[config.mk]
export PLATFORM = ihp-sg13g2
export DESIGN_NAME = bcd_updown_counter
export DESIGN_NICKNAME = d
export VERILOG_FILES = /design/src/rtl/bcd_updown_counter.sv
export SDC_FILE = /design/constraint.sdc
export NUM_CORES = 1
export LEC_CHECK = 0
export BUFFER_PORTS_ARGS = -buffer_cell sg13g2_buf_2
export CORE_MARGIN = 25
export CORE_UTILIZATION = 57
export CTS_CLUSTER_SIZE = 6
export DETAILED_ROUTE_END_ITERATION = 16
export PLACE_DENSITY_LB_ADDON = 0.08
export SYNTH_ARGS = -nofsm -noshare
export SYNTH_HDL_FRONTEND = slang
export SYNTH_SLANG_ARGS = --single-unit
[constraint.sdc]
create_clock -name Clock -period 1.7 [get_ports Clock]
set_clock_uncertainty 0.05 [all_clocks]
set_input_delay 0.17 -clock Clock [delete_from_list [all_inputs] [get_ports Clock]]
set_output_delay 0.17 -clock Clock [all_outputs]
set_load 0.01 [all_outputs]
[src/rtl/bcd_updown_counter.sv]
// Multi-decade BCD up/down counter with parallel load, clamped load values and boundary pulse.
// Define BCD_SATURATE_EN to hold at all-9s/all-0s instead of wrapping around.

module bcd_digit (
  input  logic [3:0] cur,
  input  logic       step,
  input  logic       up,
  output logic [3:0] nxt,
  output logic       is9,
  output logic       is0
);
  assign is9 = (cur == 4'd9);
  assign is0 = (cur == 4'd0);

  always_comb begin
    nxt = cur;
    if (step) begin
      if (up) nxt = is9 ? 4'd0 : cur + 4'd1;
      else    nxt = is0 ? 4'd9 : cur - 4'd1;
    end
  end
endmodule

module bcd_updown_counter #(
  parameter int DIGITS = 4,
  parameter int INIT   = 0
) (
  input  logic                  Clock,
  input  logic                  Clear,
  input  logic                  E,
  input  logic                  Up,
  input  logic                  Load,
  input  logic [4*DIGITS-1:0]   LoadVal,
  output logic [4*DIGITS-1:0]   BCD,
  output logic                  Wrap,
  output logic                  Max,
  output logic                  Zero
);
  localparam logic [3:0] INIT_NIB = 4'(INIT);

  logic [DIGITS-1:0][3:0] bcd_q, bcd_d, nxt;
  logic [DIGITS-1:0]      is9, is0, step;
  logic                   wrap_q, wrap_d;
  logic                   run9, run0, blocked;

  for (genvar g = 0; g < DIGITS; g++) begin : g_dig
    bcd_digit u_dig (
      .cur  (bcd_q[g]),
      .step (step[g]),
      .up   (Up),
      .nxt  (nxt[g]),
      .is9  (is9[g]),
      .is0  (is0[g])
    );
  end

  // A decade steps only when every lower decade sits at the carry/borrow value.
  always_comb begin
    step = '0;
    run9 = 1'b1;
    run0 = 1'b1;
    for (int k = 0; k < DIGITS; k++) begin
      step[k] = E & (Up ? run9 : run0);
      run9    = run9 & is9[k];
      run0    = run0 & is0[k];
    end
  end

  assign blocked = E & (Up ? (&is9) : (&is0));

  always_comb begin
    bcd_d  = nxt;
    wrap_d = blocked;
`ifdef BCD_SATURATE_EN
    if (blocked) bcd_d = bcd_q;
`endif
    if (Load) begin
      wrap_d = 1'b0;
      for (int k = 0; k < DIGITS; k++)
        bcd_d[k] = (LoadVal[4*k +: 4] > 4'd9) ? 4'd9 : LoadVal[4*k +: 4];
    end
  end

  always_ff @(posedge Clock) begin
    if (Clear) begin
      bcd_q  <= {DIGITS{INIT_NIB}};
      wrap_q <= 1'b0;
    end else begin
      bcd_q  <= bcd_d;
      wrap_q <= wrap_d;
    end
  end

  assign BCD  = bcd_q;
  assign Wrap = wrap_q;
  assign Max  = &is9;
  assign Zero = &is0;
endmodule

After elaboration in Yosys (flattened, before gate mapping)
Cells that the tools add are included.
{"block": "totals", "register_bits": 17, "inputBits": 21, "out_inout_bits": 19, "elab_cells": 65}
{"block": "classes", "add_sub_neg": 8, "magnitude_cmp": 4, "eq_ne": 4, "mux": 25, "bitwise_logic": 8, "reduce_logical": 11}
{"cell": "$mux 4", "count": 20}
{"cell": "$add 4x1->4 const B", "count": 4}
{"cell": "$eq 4x4->1 const B", "count": 4}
{"cell": "$gt 4x4->1 const B", "count": 4}
{"cell": "$logic_not 4->1", "count": 4}
{"cell": "$mux 16", "count": 1}
{"cell": "$sub 4x1->4 const B", "count": 4}
{"cell": "$and 1x1->1", "count": 8}
{"cell": "$reduce_and 4->1", "count": 2}
{"cell": "$reduce_bool 2->1", "count": 4}
{"cell": "$mux 1", "count": 4}
{"cell": "$reduce_or 2->1", "count": 1}

Logic depth before layout (Yosys ltp)
{"block": "depth", "ltp_word": 7, "mapped_depth": 8, "mapped_depth_nobuf": 6}

Hierarchy
Synthesis repeated with hierarchy kept, for this count alone.
{"block": "unflattened", "hier_cells": 217, "hier_area_um2": 2819.3}
{"mod": "bcd_updown_counter", "instances": 1, "cells_each": 85, "area_per_inst_um2": 1462.1, "seq_area_each_um2": 832.8}
{"mod": "bcd_digit", "instances": 4, "cells_each": 33, "area_per_inst_um2": 339.3, "seq_area_each_um2": 0.0}

Worst setup path before layout
OpenSTA, ideal clock, no wires.
{"block": "synth_path", "path_kind": "flip-flop to flip-flop", "from": "register bcd_q (netlist bit BCD[9])", "to": "register bcd_q (netlist bit BCD[13])", "arrival_ns": 1.087, "required_ns": 1.531, "path_slack_ns": 0.444, "stages_incl_launch_ff": 8, "path_buffers": 1, "period_less_slack_ns": 1.256, "path_cell_list": "dfrbpq_1 buf_16 or2_2 or4_1 a21oi_2 mux2_1 o21ai_1 nor2_1"}
{"block": "synth_between", "elab_chain_cells": 5, "word_cells_on_any_way": 7}
{"item": "start, declared", "line": "41", "source": "logic [DIGITS-1:0][3:0] bcd_q, bcd_d, nxt;"}
{"item": "start signal, assigned", "line": "86", "source": "bcd_q <= {DIGITS{INIT_NIB}};"}
{"item": "$eq 4x4->1 or $logic_not 4->1 (tied branches)", "line": "12, 13"}
{"item": "$and 1x1->1, on equally long branches", "line": "64, 65"}
{"item": "$mux 1 (*)", "line": "63", "source": "step[k] = E & (Up ? run9 : run0);"}
{"item": "$and 1x1->1 (*)", "line": "63"}
{"item": "$reduce_bool 2->1 (no source line) (*)"}
Mark *: on every way between the ends. The rest lies on a longest branch, timed or not.
A chain may end at the register's enable or synchronous reset.

Final worst setup path
{"block": "layout_path", "from": "register bcd_q (netlist bit BCD[1])", "to": "output Max"}
{"block": "layout_between", "elab_chain_cells": 2}
{"item": "$eq 4x4->1", "line": "12", "source": "assign is9 = (cur == 4'd9);"}
{"item": "$reduce_and 4->1", "line": "96", "source": "assign Max = &is9;"}
{"item": "end, declared", "line": "36", "source": "output logic Max,"}
Every way passes these cells.

==> summary.md <==
| Metric | Value |
|---|---|
| Worst Setup End Kind | `primary output` |
| Most common cell on crit path | `nor4_2` |
| Max FO, Critical Path | `6` |
| Die width | `123.4 um` |
| Total inserted antenna cells | `0` |
| Leak | `123.3 nW` |
| # DRC | `0` |
| Comb power frac | `24.1%` |
| 1st-iter DRT viols | `141` |
| Setup violations, final | `0` |
| # rows | `19` |
| Syn-to-layout area delta | `13.90%` |
| PostCTS Resize Cnt | `0` |
| CP required | `1480 ps` |
| CP startpoint kind | `register` |
| Die height | `123.4 um` |
| Int Pwr | `803.1 uW` |
| FILL cells | `279` |
| Setup Fix Bufs, Post-CTS | `0` |
| Fin Setup TNS | `0 ps` |
| Pwr dens | `308.5 mW/mm2` |
| Htree depth | `2` |
| Worst stage delay on the critical path | `230 ps` |
| Maximum vdd drop | `0.003502 V` |
| Part of the power in the clock network | `20.0%` |
| HP Class | `input port to register` |
| Remaining Overflow, GRT | `0` |
| Drt first pass iters | `4` |
| Fin. Hold Viols | `0` |
| Final wirelength | `6378 um` |
| Placed Area | `0.003406 mm2` |
| Yosys reg bits | `17` |
| Final instance area | `0.003495 mm2` |
| Post-route ant nets | `0` |
| Worst relative slew slack | `90.61%` |
| I/O pin cnt | `40` |
| Maxcap violations | `0` |
| P_sw | `274.9 uW` |
| Mapped Cells | `224` |
| HPWL after detailed placement | `5153 um` |
| Antenna violations before repair | `0` |
| Clk buf depth | `2` |
| Reg power frac | `55.9%` |
| Clock root cell | `buf_4` |
| Routability cong. | `0.4868` |
| Crit Path Category | `register to primary output` |
| Fraction of final layout cells sized beyond drive strength 1 | `19.86%` |
| RSZ-0062 raised after global routing | `false` |
| Tapcell count | `0` |
| GRT Util Overall | `5.777%` |
| Clock Sink Count | `17` |
| Initial Util | `58.94%` |
| Num CTS Buffers | `5` |
| Nets | `312` |
| Cell variety after synth | `39` |
| TritonCTS clock tree | `done` |
| Crit path time final | `1440 ps` |
| Vias per inst | `6.055` |
| Leading cell type in the layout, fill and taps excluded | `buf_2` |
| Worst EP arrival | `1220 ps` |
| Seq/Total Area, Yosys | `27.15%` |
| Hold buffer count at cts | `0` |
| Switching part of the total power | `25.50%` |
| Latest clock arrival within the worst-skew pair | `190 ps` |
| Status | `finished clean` |
| Yosys warnings | `1` |
| Crit share post-route | `84.70%` |
| Clock-pin slew on the worst setup and hold paths | `40 ps` |
| Port bufs | `39` |
| Mapped Area | `0.003068 mm2` |
| Avg Cell Area, Syn | `13.70 um2` |
| DIE AREA | `0.01522 mm2` |
| Worst Tran Pin Value | `235.4 ps` |
| Commonest non-fill, non-tap cells in the layout | `buf_2, buf_1, o21ai_1, nor2_1` |
| Critical-path cell list | `buf_1 > or2_1 > nor4_2 > inv_1 > nor4_2 > buf_2` |
| Largest net degree at the start of global routing | `9` |
| Crit-path slowest cell | `dfrbpq_1` |
| Core area | `0.005206 mm2` |
| Max-fanout violation count | `0` |
| Per-cell routed wire length | `21.84 um` |
| Max Freq | `0.6945 GHz` |
| First-pass GRT wire length | `10310 um` |
| Vias | `1768` |
| Vias in the first global route | `1760` |
| Max Slew Vio Count | `0` |
power by group through the flow:
stage / combinational [mW] / sequential (mW) / clock [mW]
2_1_floorplan: 0.206 / 0.603 / 0
3_3_place_gp: 0.255 / 0.607 / 0
3_5_place_dp: 0.258 / 0.608 / 0
4_1_cts: 0.260 / 0.602 / 0.224
5_1_grt: 0.289 / 0.605 / 0.242
6_report: 0.260 / 0.602 / 0.216
stage by stage:
| stage | util, % | worst slack [ps] | std cells | hold WS (ps) | total power [mW] |
|---|---|---|---|---|---|
| after floorplan | - | 444.1 | 240 | 225.5 | 0.8088 |
| after global placement | 65.42 | 417.3 | 284 | 266.3 | 0.8622 |
| after detailed placement | 65.42 | 347.3 | 284 | 259.2 | 0.8655 |
| after CTS | 67.13 | 266.6 | 292 | 55.22 | 1.085 |
| after global routing | 67.13 | 160.0 | 292 | 51.41 | 1.136 |
| final | 67.13 | 260.1 | 292 | 64.15 | 1.078 |
registers in the layout, summed over array words and instances (netlist names):
| name | flops |
|---|---|
| BCD | 16 |
| Wrap | 1 |
cell type report:
cell class,instances,area (um2),share of cell area [%]
timing repair buffer,63,528.0,15.11
sequential,17,832.8,23.83
clock inverter,3,16.33,0.4673
tie,17,123.4,3.531
inverter,14,78.02,2.233
multi-input combinational,173,1843,52.75
clock buffer,5,72.58,2.077
logic make-up after synthesis:
kind of cell	after synthesis	share of synthesized area, %
DFF	17	27.15
AOI/OAI and AO/OA	60	20.99
muxes	4	2.366
buffers and inverters	33	12.54
xor gates and xnor gates	11	5.204
other	1	0.2366
and+or+nand+nor	98	31.52
critical path: cells and delay by family, from the launching register on:
| kind | cells | cell delay, ps |
|---|---|---|
| buffers and inverters | 3 | 330 |
| flip-flops | 1 | 230 |
| AND/OR/NAND/NOR | 3 | 470 |
routing by layer:
metal	GRT usage [%]	part of all wire (%)	wire (um)
Metal2	14.59	53	3392
Metal3	9.045	44	2792
Metal4	0.1196	3.0	191
Metal5	0	0.016	1
cell usage after synthesis:
master / n / area share [%]
or3_2: 1 / 0.47
or2_2: 1 / 0.35
and3_1: 4 / 1.7
nand4_1: 4 / 1.4
a21oi_2: 1 / 0.47
buf_4: 2 / 0.95
nor3_2: 2 / 1.1
nand2_1: 8 / 1.9
inv_1: 13 / 2.3
and2_1: 6 / 1.8
dfrbpq_1: 17 / 27
nor3_1: 10 / 3.0
buf_1: 4 / 0.95
mux2_1: 4 / 2.4
nor2b_1: 6 / 1.8
o21ai_1: 23 / 6.8
or3_1: 2 / 0.83
xor2_1: 2 / 0.95
buf_2: 7 / 2.1
a221oi_1: 14 / 6.6
buf_16: 2 / 3.0
nand3b_1: 2 / 0.83
buf_8: 4 / 3.1
and3_2: 1 / 0.41
inv_2: 1 / 0.24
or2_1: 3 / 0.89
nand3_1: 10 / 3.0
xnor2_1: 9 / 4.3
nand2b_1: 6 / 1.8
nor4_2: 4 / 2.8
nor4_1: 3 / 1.1
tiehi: 1 / 0.24
nor2b_2: 1 / 0.41
a21o_1: 2 / 0.83
nor2_1: 21 / 5.0
or4_1: 1 / 0.47
a22oi_1: 6 / 2.1
a21oi_1: 14 / 4.1
nor2_2: 2 / 0.71
worst paths after layout:
check                                         start              endpoint  slack (ps)  depth (start not counted)
worst max-delay path            BCD[1]$_SDFFE_PP0P_                   Max         260                          6
worst min-delay path                          Clear  BCD[12]$_SDFFE_PP0P_          60                          2
worst max register to register  BCD[1]$_SDFFE_PP0P_   BCD[7]$_SDFFE_PP0P_         380                          6
worst min register to register  BCD[1]$_SDFFE_PP0P_   BCD[2]$_SDFFE_PP0P_         390                          4
(Power assumes the default switching activity.)
